File: src/rtl/out_port_fifo.sv
// out_port_fifo: queues OUT-instruction bus words with a channel tag and drains them per channel.
// Latency: a write at edge N is presented on port_valid/port_data after edge N+1; each pop is followed by one idle cycle.
// Backpressure: a not-ready head channel stalls all later entries; busy marks a full queue, and writes while full are dropped and set ovf.
// Optional feature macro: OUT_PORT_READBACK_EN adds rb_sel/rb_data, the last value popped per channel.
module out_port_fifo #(
  parameter int DATA_W = 32,
  parameter int NUM_CH = 4,
  parameter int CH_W   = 2,
  parameter int DEPTH  = 8,
  parameter int CNT_W  = 4
) (
  input  logic              clk,
  input  logic              clr,
  input  logic [DATA_W-1:0] bus_in,
  input  logic [CH_W-1:0]   ch_sel,
  input  logic              out_in,
  output logic [DATA_W-1:0] port_data,
  output logic [NUM_CH-1:0] port_valid,
  input  logic [NUM_CH-1:0] port_ready,
  output logic              busy,
  output logic [CNT_W-1:0]  count,
  output logic              ovf,
  input  logic              ovf_clr
`ifdef OUT_PORT_READBACK_EN
  ,
  input  logic [CH_W-1:0]   rb_sel,
  output logic [DATA_W-1:0] rb_data
`endif
);

  localparam int PTR_W = $clog2(DEPTH);

  typedef struct packed {
    logic [CH_W-1:0]   ch;
    logic [DATA_W-1:0] dat;
  } ent_t;

  ent_t              mem [DEPTH];
  logic [PTR_W-1:0]  wr_ptr;
  logic [PTR_W-1:0]  rd_ptr;
  ent_t              head;
  logic              full;
  logic              ch_ok;
  logic              wr_ok;
  logic              drop;
  logic              pop;
  logic [CNT_W-1:0]  cnt_nxt;
  logic [NUM_CH-1:0] head_onehot;

  assign head  = mem[rd_ptr];
  assign full  = (count == CNT_W'(DEPTH));
  assign ch_ok = ({1'b0, ch_sel} < (CH_W+1)'(NUM_CH));
  // Full blocks the write even if a pop happens on the same edge.
  assign wr_ok = out_in & ~full & ch_ok;
  assign drop  = out_in & ~wr_ok;
  // port_valid is only ever set for a queued head, so a pop can never underflow.
  assign pop   = |(port_valid & port_ready);
  assign cnt_nxt = count + CNT_W'(wr_ok) - CNT_W'(pop);

  // Decode the head entry's channel tag into a one-hot valid vector.
  always_comb begin
    head_onehot = '0;
    for (int i = 0; i < NUM_CH; i++) begin
      if (head.ch == CH_W'(i)) head_onehot[i] = 1'b1;
    end
  end

  // Storage array; contents are intentionally left unreset.
  always_ff @(posedge clk) begin
    if (wr_ok) mem[wr_ptr] <= {ch_sel, bus_in};
  end

  // Pointers, occupancy, full flag and sticky overflow.
  always_ff @(posedge clk or negedge clr) begin
    if (!clr) begin
      wr_ptr <= '0;
      rd_ptr <= '0;
      count  <= '0;
      busy   <= 1'b0;
      ovf    <= 1'b0;
    end else begin
      if (wr_ok) wr_ptr <= wr_ptr + PTR_W'(1);
      if (pop)   rd_ptr <= rd_ptr + PTR_W'(1);
      count <= cnt_nxt;
      busy  <= (cnt_nxt == CNT_W'(DEPTH));
      // A drop in the same cycle as a clear leaves the flag set.
      if (drop)         ovf <= 1'b1;
      else if (ovf_clr) ovf <= 1'b0;
    end
  end

  // Registered head presentation: idle for the cycle after a pop so the
  // advanced read pointer is picked up next edge; data holds while empty.
  always_ff @(posedge clk or negedge clr) begin
    if (!clr) begin
      port_valid <= '0;
      port_data  <= '0;
    end else if (!pop && (count != '0)) begin
      port_valid <= head_onehot;
      port_data  <= head.dat;
    end else begin
      port_valid <= '0;
    end
  end

`ifdef OUT_PORT_READBACK_EN
  logic [DATA_W-1:0] last_val [NUM_CH];

  // Remember the word most recently handed to each channel.
  always_ff @(posedge clk or negedge clr) begin
    if (!clr) begin
      for (int i = 0; i < NUM_CH; i++) last_val[i] <= '0;
    end else begin
      for (int i = 0; i < NUM_CH; i++) begin
        if (port_valid[i] && port_ready[i]) last_val[i] <= port_data;
      end
    end
  end

  // Readback mux; an out-of-range select reads zero.
  always_comb begin
    rb_data = '0;
    for (int i = 0; i < NUM_CH; i++) begin
      if (rb_sel == CH_W'(i)) rb_data = last_val[i];
    end
  end
`endif

endmodule

File: config.mk
export PLATFORM = asap7
export DESIGN_NAME = out_port_fifo
export DESIGN_NICKNAME = d
export VERILOG_FILES = /design/src/rtl/out_port_fifo.sv
export SDC_FILE = /design/constraint.sdc
export NUM_CORES = 1
export LEC_CHECK = 0
export BUFFER_PORTS_ARGS = -buffer_cell BUFx2_ASAP7_75t_R
export CAP_MARGIN = 20
export CORE_MARGIN = 1
export CORE_UTILIZATION = 50
export CORNER = BC
export CTS_BUF_LIST = BUFx8_ASAP7_75t_R BUFx16f_ASAP7_75t_R
export DETAILED_ROUTE_END_ITERATION = 16
export PLACE_DENSITY = 0.69
export SYNTH_ARGS = -nofsm -noshare
export SYNTH_HDL_FRONTEND = slang
export SYNTH_SLANG_ARGS = --single-unit
File: constraint.sdc
# times in ps, capacitances in fF
create_clock -name clk -period 350 [get_ports clk]
set_clock_uncertainty 10 [all_clocks]
set_input_delay 52.5 -clock clk [delete_from_list [all_inputs] [get_ports clk]]
set_output_delay 52.5 -clock clk [all_outputs]
set_load 2 [all_outputs]
======== Word level (Yosys, flattened, before mapping) ========
Memory sizes are Yosys's and may differ from the RTL's.
Index checks and enable logic that the tools add are counted.
word-level totals
  output and inout port bits .............. 42
  input port bits ......................... 42
  word-level logic and storage cells ...... 37
  register bits after elaboration ......... 48
  RAM bits ................................ 272
  memories kept ........................... 1
operators by class
  bitwise logic cells ..................... 5
  reduce and logical (&&, ||, !) cells .... 6
  eq/ne operators ......................... 5
  add/sub/neg operators ................... 4
  multiplexer cells ....................... 9
memories
  name  depth  width  read ports  clocked after Yosys merged registers in  write ports  RTL line  source
  mem   8      34     1           0                                        1            38        ent_t mem [DEPTH];
operator list
  operator                                       count
  == test 4 bit, second input constant           2
  two-way mux 1 bit                              8
  adder 3 x 1 -> 3 bit, second input constant    2
  adder 4 x 1 -> 4 bit                           1
  AND 4 bit                                      1
  == test 2 bit, second input constant           2
  two-way mux 4 bit                              1
  nonzero test 4 bit                             1
  OR reduction 4 bit                             1
  subtractor 4 x 1 -> 4 bit                      1
  AND 1 bit                                      2
  == test 2 x 1 -> 1 bit, second input constant  1
  zero test 2 bit                                1
  NOT 1 bit                                      2
  nonzero test 2 bit                             1
  logical AND 1 bit                              1
  zero test 1 bit                                1

======== Logic depth before layout (Yosys ltp) ========
Gate-level depths: netlist (run 1).
  word-level depth ........................ 6
  gate-level depth with buffers ........... 11
  depth with buffers taken out ............ 10

======== Least setup slack after synthesis (run 1) ========
OpenSTA, ideal clock, no wires.
  path kind ............................... input to register
  from .................................... input port port_ready[2]
  to ...................................... register busy
  stages on the path ...................... 10
  buffers on the path ..................... 1
  required time ........................... 325.2 ps
  arrival ................................. 242.6 ps
  setup time .............................. 14.8 ps
  path slack .............................. 82.6 ps
  cell sequence ........................... AO22x1 OR2x2 BUFx6f XNOR2x2 OR2x2 FAx1 XNOR2x2 XNOR2x2 NOR2x1 AND3x1
on the way
  cells in the longest elaborated chain, start to end .. 4
ends and longest elaborated chain
  item                       RTL line  source
  start, declared            19        input logic [NUM_CH-1:0] port_ready,
  AND 4 bit                  57        assign pop = |(port_valid & port_ready);
  OR reduction 4 bit         57
  subtractor 4 x 1 -> 4 bit  58        assign cnt_nxt = count + CNT_W'(wr_ok) - CNT_W'(pop);
  via cnt_nxt[2]             47        logic [CNT_W-1:0] cnt_nxt;
  == test 4 bit              85        busy <= (cnt_nxt == CNT_W'(DEPTH));
  end signal, assigned       85
  end, declared              20        output logic busy,
The timed path passes the listed nets, and every way through them passes these cells.
A chain may end at the register's enable or synchronous reset.

======== Worst setup path after layout (run 1) ========
  from .................................... register rd_ptr[0]
  to ...................................... register port_data[12]
on the way
  cells in the longest elaborated chain, start to end .. 1
ends and longest elaborated chain
  item                      RTL line  source
  start, declared           40        logic [PTR_W-1:0] rd_ptr;
  start signal, assigned    83        if (pop) rd_ptr <= rd_ptr + PTR_W'(1);
  memory read (8 x 34 bit)  --
  end signal, assigned      100       port_data <= head.dat;
  end, declared             17        output logic [DATA_W-1:0] port_data,
Every way passes these cells.

==> impl_results.md, run 1 <==
- Status: complete, but fails checks
- Failing checks: slew limit
- Fillers: 2236
- Combinational share of power: 47.4%
- Leak: 131 nW
- Seq pwr share: 39.1%
- Fmax: 2990 MHz
- Final #Nets: 1760
- Clk pwr share: 13.5%
- Crit end category: flop
- Grt total ovfl: 0
- Gates resized, CTS repair: 0
- Multi-input gate area: 98.1 um2
- Distinct cells, synth: 33
- Yosys Warn Count: 1
- Final Cycle Share: 95.5%
- Final setup vio count: 0
- Startpoint Class: flop
- Slowest CP cell: OA211x2
- Drt pass-1 iters: 4
- Final min period: 334 ps
- I/O pins: 84
- M4 WL: 297 um
- Flops & latches, synth: 320
- Cell Int Power: 5.44 mW
- Core area: 424 um2
- Detail Placement HPWL: 2.35 mm
- Syn Area/Cell: 0.132 um2
- Drt drc: 0
- Clock-pin slew on the worst setup and hold paths: 12 ps
- Inserted Clock Buffers: 37
- Die W: 22.8 um
- Largest stage delay on the critical path: 72 ps
- Hold Path Class: in2reg
- Crit path buf inv count: 1
- Finished Core Util: 53.8%
- Initial Util: 50.7%
- Placed instance area: 219 um2
- Mapped cell area: 215 um2
- GP Congestion: 0.546
- Clock latency on the worst-skew pair: 62 ps
- Post-route ant nets: 0
- Worst EP arrival: 380 ps
- Placement Rows: 76
- Wirelength per Cell: 2.09 um
- DR vias: 13600
- Worst Tran Pin Value: 347 ps
- Max H-tree Level: 2
- Root buf cell: BUFx8
- DP Cell Count: 1821
- Initial DRC Count: 208
- Max capacitance violation total: 0
- CP top delay family: compound AO/OA/AOI/OAI gates
- Hold_ws: 2.33 ps
- Via-per-instance ratio: 7.19
- Global-route wire length before repair: 6.28 mm
- Switching Power: 2.73 mW
- Final std cells w/o fill: 1897
- Peak VDD IR: 15.3 mV
- Post-synthesis cell count: 1634
- Port bufs: 83
- Hold Vio Cnt, Final: 0
- Post-route cell area: 228 um2
- CTS tree: built
- CP required: 396 ps
- Switching Fraction: 33.4%
- Die Height: 22.8 um
- Area growth, synth to finish: 6.02%
- Die area: 518 um2
- Cell breakdown of the critical path: BUFx24 -> OA211x2 -> OR3x1 -> OA21x2 -> AO21x1
- Largest net degree at the start of global routing: 178
- Vias in the first global route: 12500
- CP max FO: 177
- Relative slew slack: -8.32%
- RSZ-0062 raised after global routing: false
- Post-synthesis sequential area ratio: 45.3%
- Commonest non-fill, non-tap cell in the layout: DFFHQNx1
- M3 WL post-DR: 1.89 mm
- P per Cell Area: 35800 nW/um2
- Number of diodes: 0
- Total track usage: 9.28%
- CTS sink cnt: 320
- Register Area: 97.5 um2
- Final wirelength: 3.97 mm
- Most frequent cells in the layout: 272 x DFFHQNx1, 236 x NOR2x1, 201 x AO21x1
- WL M2: 1.67 mm
- TNS Setup: 0 ps
- Fin. max-slew vios: 25
- Max clock buf depth: 3
- Kind of critical path: reg2reg
- Layout cell share with drive strength beyond 1: 28.9%
[flip-flops by register name, summed over array words and instances, names as in the netlist]
register	flops
port_valid	4
count	4
rd_ptr	3
port_data	32
busy	1
ovf	1
wr_ptr	3
mem	272
[per-layer routing]
layer / global-route usage (%) / vias to the layer above
M7: 0 / -
M6: 0 / 0
M5: 2.02 / 2
M4: 2.00 / 108
M3: 18.8 / 543
M2: 22.5 / 7502
M1: - / 5475
[cell usage after synthesis]
| cell | number | area share [%] |
|---|---|---|
| NAND2x1 | 143 | 5.8 |
| BUFx6f | 24 | 1.6 |
| AO21x1 | 201 | 8.2 |
| AOI21x1 | 4 | 0.22 |
| INVx2 | 3 | 0.081 |
| AND2x4 | 1 | 0.068 |
| OAI21x1 | 32 | 1.7 |
| OR4x1 | 1 | 0.047 |
| BUFx12f | 7 | 0.85 |
| XNOR2x2 | 8 | 0.60 |
| AO32x1 | 1 | 0.054 |
| OA21x2 | 68 | 3.2 |
| OR2x2 | 35 | 1.4 |
| NOR2x1 | 236 | 9.6 |
| AND3x1 | 45 | 1.8 |
| AOI211x1 | 1 | 0.081 |
| OR3x1 | 39 | 1.6 |
| NOR3x1 | 1 | 0.074 |
| TIEHIx1 | 1 | 0.020 |
| NAND2x2 | 1 | 0.068 |
| FAx1 | 1 | 0.095 |
| BUFx2 | 57 | 1.9 |
| BUFx4f | 8 | 0.43 |
| DFFASRHQNx1 | 48 | 8.5 |
| AND3x2 | 1 | 0.047 |
| INVx1 | 153 | 3.1 |
| AND2x2 | 7 | 0.28 |
| BUFx3 | 28 | 1.1 |
| DFFHQNx1 | 272 | 37 |
| OA211x2 | 104 | 5.6 |
| AO22x1 | 2 | 0.12 |
| AO21x2 | 100 | 4.7 |
| AND4x1 | 1 | 0.047 |
[cells by family after synthesis]
kind of cell	share of synthesized area (%)
compound gates	24.0
simple gates	20.9
flops	45.3
buf+inv	9.17
xor+xnor	0.596
fa+ha+maj	0.0948
other cells	0.0203
[through the flow]
stage	setup WS, ps	power [mW]
after floorplan	82.6	6.71
after global placement	68.6	7.01
after detailed placement	66.3	7.03
after CTS	68.8	8.13
after global routing	24.8	8.44
final	15.9	8.17
[worst paths after layout]
path                       startpoint            end  slack [ps]  cells past startpoint
max                         rd_ptr[0]  port_data[12]          16                      5
min                         bus_in[0]      mem[4][0]           2                      2
max reg2reg                 rd_ptr[0]  port_data[12]          16                      5
min reg2reg                mem[1][33]     mem[1][33]          35                      2
max in group asynchronous         clr   port_data[9]         273                      1
min in group asynchronous         clr  port_data[26]           9                      1
[power by group through the flow]
stage	clock network, mW	logic, mW	registers (mW)
after detailed placement	0	3.80	3.23
after floorplan	0	3.52	3.19
after global placement	0	3.77	3.23
after global routing	1.16	4.05	3.23
final	1.11	3.87	3.19
after CTS	1.12	3.82	3.19
[worst reg2reg max path, stage by stage, from the launching register on]
cell and delay, ps:
DFFASRHQNx1 55, BUFx24 31, OA211x2 181, OR3x1 24, OA21x2 14, AO21x1 14
[area by class of cell]
cell class	instances	share of cell area, %
clock buffers	47	3.60
clock inverters	20	0.396
inverters	156	3.01
multi-input cells	1033	43.0
flip-flops and latches	320	42.7
well taps	152	1.94
tie cells	48	0.920
repair buffers	121	4.43
[repair_timing]
action / in CTS / in global routing
endpoints found under the hold margin: 8 / 3
setup buffers: 0 / 0
hold buffers: 7 / 2
endpoints found under the setup margin: 0 / 0
Power figures use the tool's default switching activity.
==> run 2: changes to the inputs <==
--- a/config.mk
+++ b/config.mk
@@ -7,12 +7,14 @@
 export LEC_CHECK = 0
 export BUFFER_PORTS_ARGS = -buffer_cell BUFx2_ASAP7_75t_R
 export CAP_MARGIN = 20
+export CELL_PAD_IN_SITES_DETAIL_PLACEMENT = 0
+export CELL_PAD_IN_SITES_GLOBAL_PLACEMENT = 2
 export CORE_MARGIN = 1
-export CORE_UTILIZATION = 50
+export CORE_UTILIZATION = 41
 export CORNER = BC
 export CTS_BUF_LIST = BUFx8_ASAP7_75t_R BUFx16f_ASAP7_75t_R
 export DETAILED_ROUTE_END_ITERATION = 16
-export PLACE_DENSITY = 0.69
+export PLACE_DENSITY_LB_ADDON = 0.1
 export SYNTH_ARGS = -nofsm -noshare
 export SYNTH_HDL_FRONTEND = slang
 export SYNTH_SLANG_ARGS = --single-unit
==> impl_results.md, run 2 (synthesis results as in run 1) <==
- Global-route wire length before repair: 6.89 mm (was 6.28 mm)
- Number of diodes: 0 (unchanged)
- Hold Vio Cnt, Final: 0 (unchanged)
- Final Cycle Share: 82.2% (was 95.5%)
- Final setup vio count: 0 (unchanged)
- Fmax: 3480 MHz (was 2990 MHz)
- CTS tree: built (unchanged)
- Total track usage: 8.74% (was 9.28%)
- Max clock buf depth: 3 (unchanged)
- Largest Register: mem (unchanged)
- Die W: 24.9 um (was 22.8 um)
- Layout cell share with drive strength beyond 1: 29.9% (was 28.9%)
- Combinational share of power: 47.9% (was 47.4%)
- Switching Power: 2.78 mW (was 2.73 mW)
- Via-per-instance ratio: 7.13 (was 7.19)
- Inserted Clock Buffers: 19 (was 37)
- Gates resized, CTS repair: 0 (unchanged)
- RSZ-0062 raised after global routing: false (unchanged)
- Post-CTS Setup Inserts: 0 (unchanged)
- Largest net degree at the start of global routing: 76 (was 178)
- Fin. max-slew vios: 0 (was 25)
- Drt pass-1 iters: 4 (unchanged)
- Cell Int Power: 5.28 mW (was 5.44 mW)
- Die area: 621 um2 (was 518 um2)
- Relative slew slack: 36.0% (was -8.32%)
- Hold_ws: 2.12 ps (was 2.33 ps)
- Peak VDD IR: 7.32 mV (was 15.3 mV)
- Worst Tran Pin Value: 205 ps (was 347 ps)
- Final #Nets: 1781 (was 1760)
- Worst EP arrival: 332 ps (was 380 ps)
- Detail Placement HPWL: 2.66 mm (was 2.35 mm)
- CP required: 394 ps (was 396 ps)
- Core area: 518 um2 (was 424 um2)
- Clock latency on the worst-skew pair: 69 ps (was 62 ps)
- I/O pins: 84 (unchanged)
- Leak: 133 nW (was 131 nW)
- Vias in the first global route: 12400 (was 12500)
- TNS Setup: 0 ps (unchanged)
- Status: complete, no violations (was complete, but fails checks)
- Most frequent cells in the layout: 272 x DFFHQNx1, 236 x NOR2x1, 201 x AO21x1 (unchanged)
- Final min period: 288 ps (was 334 ps)
- Wirelength per Cell: 2.35 um (was 2.09 um)
- Final wirelength: 4.51 mm (was 3.97 mm)
- Max capacitance violation total: 0 (unchanged)
- GP Congestion: 0.528 (was 0.546)
- Root buf cell: BUFx8 (unchanged)
- CP max FO: 24 (was 177)
- Startpoint Class: flop (unchanged)
- Biggest regs: mem (272), port_data (32) (unchanged)
- Kind of critical path: reg2reg (unchanged)
- Die Height: 24.9 um (was 22.8 um)
- Post-route ant nets: 0 (unchanged)
- Initial DRC Count: 298 (was 208)
- Switching Fraction: 34.5% (was 33.4%)
- Max H-tree Level: 1 (was 2)
- Power, Total: 8.06 mW (was 8.17 mW)
- P per Cell Area: 35100 nW/um2 (was 35800 nW/um2)
- Placement Rows: 84 (was 76)
- CTS sink cnt: 320 (unchanged)
- Max reg flops: 272 (unchanged)
- Drt drc: 0 (unchanged)
- Hold buffers post-CTS: 37 (was 7)
- Crit end category: flop (unchanged)
- Placed instance area: 220 um2 (was 219 um2)
- Hold Path Class: in2async (was in2reg)
- Initial Util: 41.6% (was 50.7%)
- DR vias: 13700 (was 13600)
- Seq pwr share: 39.5% (was 39.1%)
- Commonest non-fill, non-tap cell in the layout: DFFHQNx1 (unchanged)
- Post-route cell area: 230 um2 (was 228 um2)
- Area growth, synth to finish: 6.71% (was 6.02%)
- Grt total ovfl: 0 (unchanged)
- Clock-pin slew on the worst setup and hold paths: 18 ps (was 12 ps)
- Clk pwr share: 12.6% (was 13.5%)
- Port bufs: 83 (unchanged)
## run 2: changes by cell type in the layout (fill, tap and decap cells not counted), sizes merged
cell	change
BUF	+14
INV	-9
## run 2: per-layer routing
layer | global-route usage (%) | up-vias | routed length (um)
M7 | 0 | - | 0
M6 | 0 | 0 | 0
M5 | 1.41 | 0 | 78
M4 | 1.24 | 86 | 199
M3 | 17.7 | 425 | 2160
M2 | 22.1 | 7667 | 2080
M1 | - | 5501 | -
## run 2: path summary, 6_finish.rpt
path | start | to | slack [ps] | cells after the start
max | count[0] | mem[1][8] | 62 | 7
min | clr | port_data[26] | 2 | 1
max reg2reg | count[0] | mem[1][8] | 62 | 7
min reg2reg | mem[7][7] | mem[7][7] | 35 | 2
max in group asynchronous | clr | port_data[10] | 272 | 1
min in group clk | out_in | ovf | 5 | 3
## run 2: worst max-delay path: stages, from the launching register on
cell and delay, ps:
DFFASRHQNx1 54, AND3x2 31, AOI21x1 21, AND2x2 27
BUFx3 30, NAND2x2 31, BUFx6f 26, AO21x1 20
## run 2: power groups by stage
stage	Combinational (mW)	Clock, mW	Sequential, mW
5_1_grt	4.07	1.07	3.23
3_3_place_gp	3.85	0	3.24
2_1_floorplan	3.52	0	3.19
4_1_cts	3.89	1.03	3.19
6_report	3.86	1.01	3.19
3_5_place_dp	3.86	0	3.24
## run 2: cell type report
class | count | area, um2
clock buffer | 22 | 6.33
clock inverter | 11 | 0.583
fill | 2679 | 288
inverter | 156 | 6.87
multi-input combinational | 1033 | 98.1
sequential | 320 | 97.5
tap | 168 | 4.90
tie | 48 | 2.10
timing repair buffer | 160 | 13.4
## run 2: per-stage QoR
| step | instances | setup slack [ps] | util, % |
|---|---|---|---|
| final | 1918 | 62.4 | 44.4 |
| after global routing | 1918 | 54.9 | 44.4 |
| after detailed placement | 1848 | 65.6 | 42.5 |
| after global placement | 1848 | 67.9 | 42.5 |
| after floorplan | 1681 | 82.6 | - |
| after CTS | 1918 | 68.6 | 44.4 |
==> run 3: changes to the inputs <==
--- a/config.mk
+++ b/config.mk
@@ -10,7 +10,7 @@
 export CELL_PAD_IN_SITES_DETAIL_PLACEMENT = 0
 export CELL_PAD_IN_SITES_GLOBAL_PLACEMENT = 2
 export CORE_MARGIN = 1
-export CORE_UTILIZATION = 41
+export CORE_UTILIZATION = 37
 export CORNER = BC
 export CTS_BUF_LIST = BUFx8_ASAP7_75t_R BUFx16f_ASAP7_75t_R
 export DETAILED_ROUTE_END_ITERATION = 16
==> constraint.sdc (replaced) <==
# times in ps, capacitances in fF
create_clock -name clk -period 235 [get_ports clk]
set_clock_uncertainty 10 [all_clocks]
set_input_delay 35.25 -clock clk [delete_from_list [all_inputs] [get_ports clk]]
set_output_delay 35.25 -clock clk [all_outputs]
set_load 2 [all_outputs]
==> impl_results.md, run 3 (synthesis results as in run 1) <==
- Post-route cell area: 240 um2 (was 230 um2)
- Global-route wire length before repair: 7.11 mm (was 6.89 mm)
- Final Cycle Share: 104% (was 82.2%)
- Final min period: 246 ps (was 288 ps)
- GP Congestion: 0.528 (about the same)
- Detail Placement HPWL: 3.02 mm (was 2.66 mm)
- Clk pwr share: 12.4% (was 12.6%)
- CP max FO: 2 (was 24)
- I/O pins: 84 (unchanged)
- Drt pass-1 iters: 3 (was 4)
- CTS sink cnt: 320 (unchanged)
- WL M2: 2.14 mm (was 2.08 mm)
- Vias in the first global route: 12800 (was 12400)
- Port bufs: 83 (unchanged)
- Clock latency on the worst-skew pair: 69 ps (about the same)
- Worst R2R Setup Slack: -11 ps (was 62 ps)
- Hold path cells: 4
- Worst Tran Pin Value: 84.2 ps (was 205 ps)
- Max clock buf depth: 3 (unchanged)
- Leak: 142 nW (was 133 nW)
- Largest Register: mem (unchanged)
- Hold Path Class: in2reg (was in2async)
- Fmax: 4070 MHz (was 3480 MHz)
- Cell Int Power: 8.07 mW (was 5.28 mW)
- Number of diodes: 0 (unchanged)
- M4 WL: 179 um (was 199 um)
- Layout cell share with drive strength beyond 1: 34.3% (was 29.9%)
- Commonest non-fill, non-tap cell in the layout: DFFHQNx1 (unchanged)
- Final setup vio count: 1 (was 0)
- Switching Fraction: 34.2% (was 34.5%)
- DR vias: 14100 (was 13700)
- Worst EP arrival: 287 ps (was 332 ps)
- CTS tree: built (unchanged)
- Drt drc: 0 (unchanged)
- Hold path start: bus_in[2]
- Via-per-instance ratio: 6.93 (was 7.13)
- Max capacitance violation total: 0 (unchanged)
- Wirelength per Cell: 2.32 um (was 2.35 um)
- Root buf cell: BUFx8 (unchanged)
- Inserted Clock Buffers: 19 (unchanged)
- Most frequent cells in the layout: 272 x DFFHQNx1, 236 x NOR2x1, 201 x AO21x1 (unchanged)
- Die W: 26.1 um (was 24.9 um)
- Hold Vio Cnt, Final: 0 (unchanged)
- Failing checks: setup timing
- Biggest regs: mem (272), port_data (32) (unchanged)
- Placement Rows: 89 (was 84)
- Final #Nets: 1891 (was 1781)
- Area growth, synth to finish: 11.6% (was 6.71%)
- Post-route ant nets: 0 (unchanged)
- Initial Util: 37.2% (was 41.6%)
- Combinational share of power: 49.0% (was 47.9%)
- Switching Power: 4.20 mW (was 2.78 mW)
- Initial DRC Count: 293 (was 298)
- Max reg flops: 272 (unchanged)
- Relative slew slack: 73.7% (was 36.0%)
- Seq pwr share: 38.6% (was 39.5%)
- Total track usage: 8.23% (was 8.74%)
- Final wirelength: 4.74 mm (was 4.51 mm)
- Grt total ovfl: 0 (unchanged)
- R2R cell count: 10 (was 7)
- CP required: 276 ps (was 394 ps)
- Hold endpoint: mem[6][2]
- Power, Total: 12.3 mW (was 8.06 mW)
- Placed instance area: 226 um2 (was 220 um2)
- Status: complete, but fails checks (was complete, no violations)
- Max H-tree Level: 1 (unchanged)
- Critical R2R Launch: port_valid[3] (was count[0])
- Peak VDD IR: 8.74 mV (was 7.32 mV)
- Core area: 579 um2 (was 518 um2)
- Startpoint Class: flop (unchanged)
- Clock-pin slew on the worst setup and hold paths: 14 ps (was 18 ps)
- Fin. max-slew vios: 0 (unchanged)
- P per Cell Area: 51100 nW/um2 (was 35100 nW/um2)
- Die Height: 26.1 um (was 24.9 um)
- Crit end category: flop (unchanged)
- Reg2reg end: busy (was mem[1][8])
- RSZ-0062 raised after global routing: true (was false)
- Final setup margin: -10.6 ps (was 62.4 ps)
- M3 WL post-DR: 2.33 mm (was 2.16 mm)
- Kind of critical path: reg2reg (unchanged)
- TNS Setup: -10.6 ps (was 0 ps)
- Largest net degree at the start of global routing: 44 (was 76)
- Die area: 682 um2 (was 621 um2)
==> run 3: changes by cell type in the layout (fill, tap and decap cells not counted), sizes merged <==
cell,change
BUF,+111
INV,-1
==> run 3: per-layer routing <==
layer	vias up	share of wire, %	global-route usage [%]
M2	7972	45	19.9
M7	-	0	0
M1	5721	-	-
M5	0	1.8	1.29
M3	343	49	17.5
M4	81	3.8	1.16
M6	0	0	0
==> run 3: critical path: stages, from the launching register on <==
cell and delay [ps]:
DFFASRHQNx1 42, INVx2 8, AO22x2 18, OR2x2 16, XNOR2x2 26, OR2x2 18
FAx1 17, XNOR2x2 25, XNOR2x2 26, NOR2x1 7, AND3x1 18
==> run 3: worst max-delay path by stage <==
stage,start,endpoint,slack (ps)
floorplan,port_valid[2],busy,-24
global placement,port_valid[2],busy,-6
detailed placement,port_valid[2],busy,-7
CTS,port_valid[3],busy,-10
global route,port_valid[3],busy,-16
finish,port_valid[3],busy,-11
==> run 3: timing repair <==
action,in CTS,in global routing
endpoints found under the hold margin,289,4
pin swaps,0,1
cloned,0,1
setup endpoints to repair,1,36
setup buffers,0,4
hold buffers,90,2
gates resized for setup,0,4
==> run 3: power groups by stage <==
| stage | clock (mW) | combinational (mW) | sequential, mW |
|---|---|---|---|
| 3_3_place_gp | 0 | 5.97 | 4.82 |
| 2_1_floorplan | 0 | 5.24 | 4.76 |
| 5_1_grt | 1.60 | 6.33 | 4.80 |
| 3_5_place_dp | 0 | 5.98 | 4.81 |
| 4_1_cts | 1.54 | 6.05 | 4.75 |
| 6_report | 1.52 | 6.02 | 4.74 |
==> run 3: through the flow <==
step	hold slack, ps	worst slack (ps)	instances	utilization [%]
floorplan	8.35	-24.1	1681	-
global placement	34.5	-6.46	1909	39.1
detailed placement	34.6	-7.22	1909	39.1
CTS	0.0883	-10.4	2032	41.4
global route	0.551	-16.2	2038	41.5
finish	3.09	-10.6	2038	41.5
==> run 3: area by class of cell <==
type                    count  area [um2]
flip-flops and latches    320        97.5
well taps                 178        5.19
repair buffers            270        23.4
multi-input cells        1033        98.3
tie cells                  48        2.10
inverters                 156        6.90
clock inverters            10       0.583
clock buffers              23        6.36
fillers                  2949         338
